### src/rtl/cpu_types_pkg.sv
// Shared CPU-wide types: machine word and the RAM handshake state.
package cpu_types_pkg;

  localparam int unsigned WORD_W = 32;

  typedef logic [WORD_W-1:0] word_t;

  typedef enum logic [1:0] {
    FREE   = 2'd0,
    BUSY   = 2'd1,
    ACCESS = 2'd2,
    ERROR  = 2'd3
  } ramstate_t;

endpackage

### src/rtl/memory_types_pkg.sv
// Types and constants for the memory arbiter: FSM states, port owner
// encoding, error read-back word and starvation counter width.
package memory_types_pkg;
  import cpu_types_pkg::*;

  typedef enum logic [1:0] {
    IDLE   = 2'd0,
    IGRANT = 2'd1,
    DGRANT = 2'd2
  } arb_state_t;

  typedef enum logic {
    OWN_I = 1'b0,
    OWN_D = 1'b1
  } arb_owner_t;

  localparam word_t       ERR_WORD_DEFAULT = 32'hBAD1BAD1;
  localparam int unsigned STARVE_W         = 4;

endpackage

### src/rtl/arb_starve_counter.sv
// Saturating count of data grants completed while an instruction fetch waits.
// Ports: clk/rst_n (async active-low), inc (count one), clr (return to 0,
// dominates inc), at_max (count has reached MAX).
module arb_starve_counter #(
  parameter int unsigned MAX = 4,
  parameter int unsigned W   = 4
) (
  input  logic clk,
  input  logic rst_n,
  input  logic inc,
  input  logic clr,
  output logic at_max
);

  logic [W-1:0] cnt_q, cnt_d;

  always_comb begin
    cnt_d = cnt_q;
    if (clr) begin
      cnt_d = '0;
    end else if (inc && (cnt_q != W'(MAX))) begin
      cnt_d = cnt_q + 1'b1;
    end
  end

  always_ff @(posedge clk or negedge rst_n) begin
    if (!rst_n) begin
      cnt_q <= '0;
    end else begin
      cnt_q <= cnt_d;
    end
  end

  assign at_max = (cnt_q == W'(MAX));

endmodule

### src/rtl/memory_arbiter.sv
// Arbitrates the single RAM port between instruction fetch (read-only) and
// the data path (load/store). Data has priority unless an instruction fetch
// has been starved for STARVE_MAX data grants.
// Ports: CLK, nRST (async active-low); iREN/iaddr -> iwait/iload;
// dREN/dWEN/daddr/dstore -> dwait/dload; merr error pulse;
// ramREN/ramWEN/ramaddr/ramstore -> RAM, ramload/ramstate <- RAM.
module memory_arbiter
  import cpu_types_pkg::*;
  import memory_types_pkg::*;
#(
  parameter int unsigned STARVE_MAX = 4,
  parameter word_t       ERR_WORD   = ERR_WORD_DEFAULT
) (
  input  logic      CLK,
  input  logic      nRST,
  input  logic      iREN,
  input  word_t     iaddr,
  output logic      iwait,
  output word_t     iload,
  input  logic      dREN,
  input  logic      dWEN,
  input  word_t     daddr,
  input  word_t     dstore,
  output logic      dwait,
  output word_t     dload,
  output logic      merr,
  output logic      ramREN,
  output logic      ramWEN,
  output word_t     ramaddr,
  output word_t     ramstore,
  input  word_t     ramload,
  input  ramstate_t ramstate
);

  arb_state_t state_q, state_d;
  word_t      addr_q, addr_d;
  word_t      store_q, store_d;
  logic       wr_q, wr_d;

  arb_owner_t owner;
  logic       dreq, owner_req, ram_done, done;
  logic       starve_inc, starve_clr, starve_max;
  word_t      done_load;

  assign dreq      = dREN | dWEN;
  assign owner     = (state_q == DGRANT) ? OWN_D : OWN_I;
  assign owner_req = (owner == OWN_D) ? dreq : iREN;
  assign ram_done  = (ramstate == ACCESS) || (ramstate == ERROR);
  // A grant whose requester has withdrawn is an abort, never a completion.
  assign done      = (state_q != IDLE) && owner_req && ram_done;
  assign done_load = (ramstate == ERROR) ? ERR_WORD : ramload;

  arb_starve_counter #(
    .MAX (STARVE_MAX),
    .W   (STARVE_W)
  ) u_starve (
    .clk    (CLK),
    .rst_n  (nRST),
    .inc    (starve_inc),
    .clr    (starve_clr),
    .at_max (starve_max)
  );

  always_ff @(posedge CLK or negedge nRST) begin
    if (!nRST) begin
      state_q <= IDLE;
      addr_q  <= '0;
      store_q <= '0;
      wr_q    <= 1'b0;
    end else begin
      state_q <= state_d;
      addr_q  <= addr_d;
      store_q <= store_d;
      wr_q    <= wr_d;
    end
  end

  always_comb begin
    state_d = state_q;
    addr_d  = addr_q;
    store_d = store_q;
    wr_d    = wr_q;
    unique case (state_q)
      IDLE: begin
        if (dreq && !(iREN && starve_max)) begin
          state_d = DGRANT;
          addr_d  = daddr;
          store_d = dstore;
          wr_d    = dWEN;
        end else if (iREN) begin
          state_d = IGRANT;
          addr_d  = iaddr;
          store_d = '0;
          wr_d    = 1'b0;
        end
      end
      IGRANT, DGRANT: begin
        if (!owner_req || ram_done) begin
          state_d = IDLE;
        end
      end
      default: state_d = IDLE;
    endcase
  end

  always_comb begin
    ramREN     = 1'b0;
    ramWEN     = 1'b0;
    ramaddr    = '0;
    ramstore   = '0;
    iwait      = iREN;
    dwait      = dreq;
    iload      = '0;
    dload      = '0;
    merr       = 1'b0;
    starve_inc = 1'b0;
    starve_clr = 1'b0;
    unique case (state_q)
      IDLE: begin
        starve_clr = !iREN;
      end
      IGRANT: begin
        ramREN  = 1'b1;
        ramaddr = addr_q;
        if (done) begin
          iwait      = 1'b0;
          iload      = done_load;
          merr       = (ramstate == ERROR);
          starve_clr = 1'b1;
        end
      end
      DGRANT: begin
        ramaddr  = addr_q;
        ramWEN   = wr_q;
        ramREN   = !wr_q;
        ramstore = store_q;
        if (done) begin
          dwait      = 1'b0;
          dload      = done_load;
          merr       = (ramstate == ERROR);
          starve_inc = iREN;
        end
      end
      default: ;
    endcase
  end

endmodule

### config.mk
export PLATFORM = ihp-sg13g2
export DESIGN_NAME = memory_arbiter
export DESIGN_NICKNAME = d
export VERILOG_FILES = /design/src/rtl/cpu_types_pkg.sv /design/src/rtl/memory_types_pkg.sv /design/src/rtl/arb_starve_counter.sv /design/src/rtl/memory_arbiter.sv
export SDC_FILE = /design/constraint.sdc
export NUM_CORES = 1
export LEC_CHECK = 0
export ABC_AREA = 0
export BUFFER_PORTS_ARGS = -buffer_cell sg13g2_buf_2
export CAP_MARGIN = 20
export CELL_PAD_IN_SITES_DETAIL_PLACEMENT = 1
export CELL_PAD_IN_SITES_GLOBAL_PLACEMENT = 2
export CORE_ASPECT_RATIO = 0.9
export CORE_UTILIZATION = 29
export CTS_CLUSTER_DIAMETER = 150
export DETAILED_ROUTE_END_ITERATION = 8
export HOLD_SLACK_MARGIN = 0.03
export PLACE_DENSITY = 0.95
export SLEW_MARGIN = 20
export SYNTH_ARGS = -nofsm -noshare
export SYNTH_HDL_FRONTEND = slang
export SYNTH_HIERARCHICAL = 1
export SYNTH_SLANG_ARGS = --single-unit
### constraint.sdc
create_clock -name CLK -period 3.5 [get_ports CLK]
set_input_delay 0.7 -clock CLK [delete_from_list [all_inputs] [get_ports CLK]]
set_output_delay 0.7 -clock CLK [all_outputs]
set_load 0.01 [all_outputs]
==> key figures, run 1 <==
Yosys
  – Avg Inst Size Synth: 15.8 um^2
  – Yosys warning count: 4
  – Synth cell count leaders: nor2_1, dfrbpq_1, mux2_1, nand3_1, nor3_1
  – Leading post-synthesis cells by cell area: dfrbpq_1, mux2_1, nor2_1
  – Largest area contributor in the netlist: dfrbpq_1
  – Syn_nets: 618
  – Top-count cell post-synth: nor2_1
  – FF+latch count, synth: 71
  – Compound-cell area share of the yosys netlist: 0.0496
  – Yosys top cell area share: 0.455
  – Mux cell area share after synthesis: 0.152
  – Unique masters post-synth: 27
  – Synth Cell Area: 0.00765 mm^2
  – Post-Syn Instances: 483
  – Xor and xnor area share after synthesis: 0.00569
  – Top FF cell, synth: dfrbpq_1
  – Main combinational cell family by area after synthesis: simple AND/OR/NAND/NOR gates
  – Simple-gate area share of the yosys netlist: 0.242
  – Post-synthesis sequential area ratio: 0.455

Worst setup path
  – R2r worst-path depth: 7
  – Crit Path Class: in -> out
  – CP required: 2.80 ns
  – Worst Path Max Fanout: 8
  – Startpoint types: input pin
  – Worst Path Arrival: 1.62 ns
  – Worst setup EP type: primary output

Route
  – Initial drt markers: 149
  – Post-route ant nets: 0
  – DRT Metal2 WL: 11400 um
  – Routed vias: 4137
  – Drt pass-1 iters: 4
  – Final WL: 23200 um
  – Routed wire per std cell: 29.3 um
  – WL Metal4: 31 um
  – Via-to-Cell Ratio: 5.22
  – Routed wl Metal3: 11800 um
  – DRC viols: 0

Finish
  – Area grow syn2layout: 40.7%
  – Final Non-Filler Cells: 792
  – Ant diodes: 0
  – Fin nets: 920
  – Finished Cell Area: 0.0108 mm^2
  – Reg area: 0.00348 mm^2
  – Share of layout cells above drive strength 1: 0.362
  – Area of the multi-input gates: 0.00343 mm^2
  – Fill cells: 1890

Place
  – Placed Instances: 766
  – HPWL after DPL: 19600 um
  – IO buf count: 267
  – GPL Wtd Cong: 0.607
  – Setup WS pre-CTS: 1.16 ns
  – Placed Area: 0.00997 mm^2

GRT
  – Vias in the first global route: 4627
  – First-pass GRT wire length: 34100 um
  – Largest net degree at the start of global routing: 17
  – Gr usage total: 0.0779
  – Initial antenna violation count: 0
  – Gr ovfl total: 0

Hold path
  – Type of the worst min-delay path: reg -> reg
  – Hold Crit Depth: 2

Clock tree
  – Clk sinks: 71
  – Worst-case clock buffer depth: 2
  – # hold bufs at CTS: 0
  – Root buf cell: buf_8
  – Post-CTS Setup Bufs: 0
  – Worst-path clk slew: 0.03 ns
  – Resize count post-CTS: 0
  – CTS buffer count: 17
  – Clock latency on the worst-skew pair: 0.30 ns
  – CTS tree: done
  – H-tree levels: 4

Timing
  – Min Tclk post-route: 2.32 ns
  – Slew Viols, Final: 0
  – Final setup fails: 0
  – Least-Margin Pin Slew: 0.460 ns
  – Hold_ws: 0.302 ns
  – Final TNS setup: 0 ns
  – Setup ws final: 1.18 ns
  – Layout Skew: 0.0133 ns
  – Final hold vios: 0
  – Max-fanout violation count: 1
  – Relative slew slack: 0.817
  – Tcrit/Tclk final: 0.664
  – Max frequency: 430 MHz
  – RSZ-0062 raised after global routing: no

Flow run
  – MaxCap Viol Count: 0

Die
  – Core Region: 0.0258 mm^2
  – N_taps: 0
  – Chip width: 206 um
  – Die ar.: 0.0390 mm^2
  – Core Rows: 40
  – Die span in y: 189 um
  – Initial Util: 0.296
  – I/O pin count: 268

Status
  – Failing checks: fanout limit
  – Status: finished, violations left

Power
  – Cell Pwr Density: 364 mW/mm^2
  – Peak supply drop: 2.96 mV
  – LEAKAGE: 937 nW
## worst max-delay path, stage by stage
cell     delay (ns)
buf_2          0.06
or2_1          0.12
nand3_1        0.21
buf_1          0.19
buf_1          0.16
nor2_1         0.08
buf_2          0.10
## metal layers
metal / GRT usage / share of wire / up-vias
Metal3: 0.141 / 0.51 / 13
Metal1: - / - / 2246
Metal4: 0 / 0.0013 / 0
Metal2: 0.172 / 0.49 / 1878
Metal5: 0 / 0 / -
## flip-flops by register name (all words and copies together), names as in the netlist
name,cells
addr_q,32
store_q,32
u_starve/cnt_q,4
state_q,2
wr_q,1
## cells in the final DEF, fill, tap and decap left out
cell type,netlist,final
and2_2,1,1
buf_2,17,267
buf_16,2,16
nand2_1,17,17
mux2_1,64,64
xor2_1,2,2
buf_8,3,1
inv_2,1,1
nor2_1,89,89
nand2b_1,2,2
a22oi_1,2,2
inv_1,35,44
xnor2_1,1,1
nand4_1,1,1
a21o_1,1,1
nor2b_2,1,1
nor2b_1,2,2
and2_1,34,34
o21ai_1,35,35
nor3_1,36,36
nand3_1,37,37
nand3b_1,1,1
or2_1,3,3
buf_1,13,60
a21oi_1,3,3
dfrbpq_1,71,71
## per-stage QoR
stage                     utilization  power [mW]
after floorplan                     -        2.44
final                           0.417        3.92
after global placement          0.386        2.92
after global routing            0.417        4.13
after CTS                       0.417        3.96
after detailed placement        0.386        2.96
## logic make-up after synthesis
family | count (synthesis)
AO/OA/AOI/OAI | 41
multiplexers | 64
flip-flops | 71
XOR/XNOR | 3
buffers and inverters | 80
AND/OR/NAND/NOR | 224
## layout make-up
| cell class | count | area share |
|---|---|---|
| Multi-Input combinational cell | 332 | 0.319 |
| Sequential cell | 71 | 0.323 |
| Clock inverter | 9 | 0.00455 |
| Inverter | 36 | 0.0184 |
| Clock buffer | 17 | 0.0696 |
| Timing Repair Buffer | 327 | 0.265 |
## report_power, final
group	internal [mW]	switching, mW
clock	0.690	0.284
sequential	1.63	0.0973
combinational	0.566	0.653
total	2.88	1.03
## final timing paths
path                            start          end  slack (ns)
max                              dWEN     dload[2]        1.18
min                        store_q[7]   store_q[7]        0.30
max reg2reg                state_q[0]  store_q[29]        1.80
min reg2reg                store_q[7]   store_q[7]        0.30
max in group asynchronous        nRST   addr_q[29]        2.06
min in group asynchronous        nRST  store_q[19]        0.66
(Power assumes the default switching activity.)
==> inputs of run 2 (changes only) <==
CORE_UTILIZATION = 27   (was 29)
PLACE_DENSITY = 0.93   (was 0.95)
clock period = 2.4 ns   (was 3.5 ns; I/O delays follow)
==> run 2 against run 1 <==
Against the previous run:
- the run still ends with fanout limit unresolved
- clock skew fell by 0.0070 ns
- power up 45%
- critical path depth unchanged
- core utilization fell by 2.2 points
- final cell count grew 0.88%
- register-to-register slack lost 1.0 ns
- die area is 6.1% higher
- combinational power is 45% higher
- cell area increased by 0.56%
- global-route usage is 0.38 points lower
- count of clock-buffer cells in the layout stayed put
- first-iteration DRC count rose by 5.4%
- largest power group unchanged
- highest routed layer unchanged
==> key figures, run 2 (synthesized netlist as in run 1, its figures left out) <==
Route
  – Post-route ant nets: 0 (unchanged)
  – Routed wl Metal3: 10300 um (-13%)
  – DRT Metal2 WL: 12800 um (+13%)
  – Routed wire per std cell: 29.2 um (-0.56%)
  – Final WL: 23300 um (+0.32%)
  – DRC viols: 0 (unchanged)
  – Initial drt markers: 157 (+5.4%)
  – Via-to-Cell Ratio: 5.23 (about the same)
  – Routed vias: 4177 (+0.97%)
  – WL Metal4: 165 um (+430%)
  – Drt pass-1 iters: 4 (unchanged)
  – DR top layer: Metal4

Timing
  – Final TNS setup: 0 ns (unchanged)
  – Slew Viols, Final: 0 (unchanged)
  – Max frequency: 489 MHz
  – Hold_ws: 0.303 ns (+0.000771 ns)
  – Layout Skew: 0.00630 ns (-0.00700 ns)
  – Max-fanout violation count: 1 (unchanged)
  – Final setup fails: 0 (unchanged)
  – Tcrit/Tclk final: 0.853
  – Final hold vios: 0 (unchanged)
  – RSZ-0062 raised after global routing: no
  – Min Tclk post-route: 2.05 ns
  – Relative slew slack: 0.844 (+0.0271)
  – Least-Margin Pin Slew: 0.392 ns (-0.0679 ns)

Worst setup path
  – Crit Path Class: reg -> out
  – Worst Path Arrival: 1.57 ns (-0.05 ns)
  – Delay of the slowest critical-path stage: 0.24 ns (+0.03 ns)
  – Slowest cell on the critical path: or2_1
  – CP required: 1.92 ns (-0.88 ns)
  – Critical path's most frequent cell: buf_2
  – Startpoint types: register
  – CP Cell Sequence: inv_2 -> nor2_1 -> or2_1 -> buf_2 -> buf_1 -> and2_1 -> buf_2
  – Worst Path Max Fanout: 8 (unchanged)
  – Worst setup EP type: primary output

Clock tree
  – Post-CTS Setup Bufs: 0 (unchanged)
  – Clock latency on the worst-skew pair: 0.29 ns (about the same)
  – # hold bufs at CTS: 0 (unchanged)
  – CTS buffer count: 17 (unchanged)
  – Worst-path clk slew: 0.03 ns (about the same)
  – Resize count post-CTS: 0 (unchanged)
  – Clk sinks: 71 (unchanged)
  – CTS tree: done
  – Worst-case clock buffer depth: 2 (unchanged)
  – Root buf cell: buf_8
  – H-tree levels: 4 (unchanged)

Power
  – Clock share of power: 0.249 (about the same)
  – LEAKAGE: 1030 nW (+10%)
  – Power Internal: 4.22 mW (+46%)
  – Cell Pwr Density: 526 mW/mm^2 (+45%)
  – Peak supply drop: 5.56 mV (+88%)
  – Logic pwr share: 0.310 (about the same)
  – Share of power burned in registers: 0.441 (about the same)
  – Sw frac: 0.260 (-0.00445)
  – Net Switching: 1.48 mW (+43%)

Finish
  – Commonest non-fill, non-tap cell in the layout: buf_2
  – Fin nets: 927 (+0.76%)
  – Share of layout cells above drive strength 1: 0.365 (+0.00308)
  – Fill cells: 2037 (+7.8%)
  – Ant diodes: 0 (unchanged)
  – Reg area: 0.00348 mm^2 (unchanged)
  – Final Non-Filler Cells: 799 (+0.88%)
  – Top Registers: addr_q (32), store_q (32), u_starve/cnt_q (4)
  – Area grow syn2layout: 41.5%
  – Area of the multi-input gates: 0.00343 mm^2 (unchanged)
  – Most frequent cells in the layout: buf_2, nor2_1, dfrbpq_1, mux2_1, buf_1

Die
  – I/O pin count: 268 (unchanged)
  – Core Region: 0.0275 mm^2 (+6.2%)
  – Initial Util: 0.279 (-0.0174)
  – Die ar.: 0.0414 mm^2 (+6.1%)
  – Die span in y: 195 um (+3.0%)
  – N_taps: 0 (unchanged)
  – Core Rows: 41 (+2.5%)
  – Chip width: 212 um (+3.0%)

Place
  – IO buf count: 267 (unchanged)
  – GPL Wtd Cong: 0.545 (-10%)
  – HPWL after DPL: 20100 um (+2.4%)
  – Placed Instances: 773 (+0.91%)

GRT
  – Gr usage total: 0.0741 (-0.00380)
  – Vias in the first global route: 4570 (-1.2%)
  – First-pass GRT wire length: 34600 um (+1.4%)
  – Initial antenna violation count: 0 (unchanged)
  – Largest net degree at the start of global routing: 17 (unchanged)
  – Gr ovfl total: 0 (unchanged)

Flow run
  – MaxCap Viol Count: 0 (unchanged)

Hold path
  – Type of the worst min-delay path: reg -> reg

Status
  – Status: finished, violations left
  – Failing checks: fanout limit
run 2: per-stage QoR:
step           worst slack (ns)  utilization  power (mW)  instance area, um^2
6_report                  0.354        0.394        5.69                10800
3_3_place_gp              0.546        0.365        4.27                10000
2_1_floorplan             0.894            -        3.56                 7650
3_5_place_dp              0.511        0.365        4.32                10000
4_1_cts                   0.313        0.394        5.76                10800
5_1_grt                   0.151        0.394        6.01                10800
run 2: routing by layer:
layer | up-vias | GRT usage
Metal5 | - | 0
Metal4 | 0 | 0
Metal3 | 36 | 0.118
Metal2 | 1878 | 0.184
Metal1 | 2263 | -
run 2: final cells by class:
class,count,share of cell area
Multi-Input combinational cell,332,0.317
Sequential cell,71,0.321
Clock inverter,9,0.00452
Clock buffer,17,0.0692
Timing Repair Buffer,334,0.269
Inverter,36,0.0183
run 2: final timing paths:
kind,startpoint,cells past startpoint,to,slack (ns)
max,state_q[1],7,ramaddr[2],0.35
min,store_q[26],2,store_q[26],0.30
max reg2reg,state_q[1],8,u_starve/cnt_q[3],0.77
min reg2reg,store_q[26],2,store_q[26],0.30
max in group asynchronous,nRST,4,store_q[2],1.38
min in group asynchronous,nRST,1,wr_q,0.46
run 2: power groups by stage:
stage	clock (mW)	combinational (mW)	sequential, mW
floorplan	0	1.08	2.48
global placement	0	1.77	2.50
detailed placement	0	1.79	2.52
CTS	1.45	1.80	2.51
global route	1.50	1.96	2.55
finish	1.42	1.77	2.51
run 2: critical path: cells and delay by family (launching register included):
family	cells	cell delay, ns
flops	1	0.23
buf+inv	4	0.50
simple gates	3	0.53
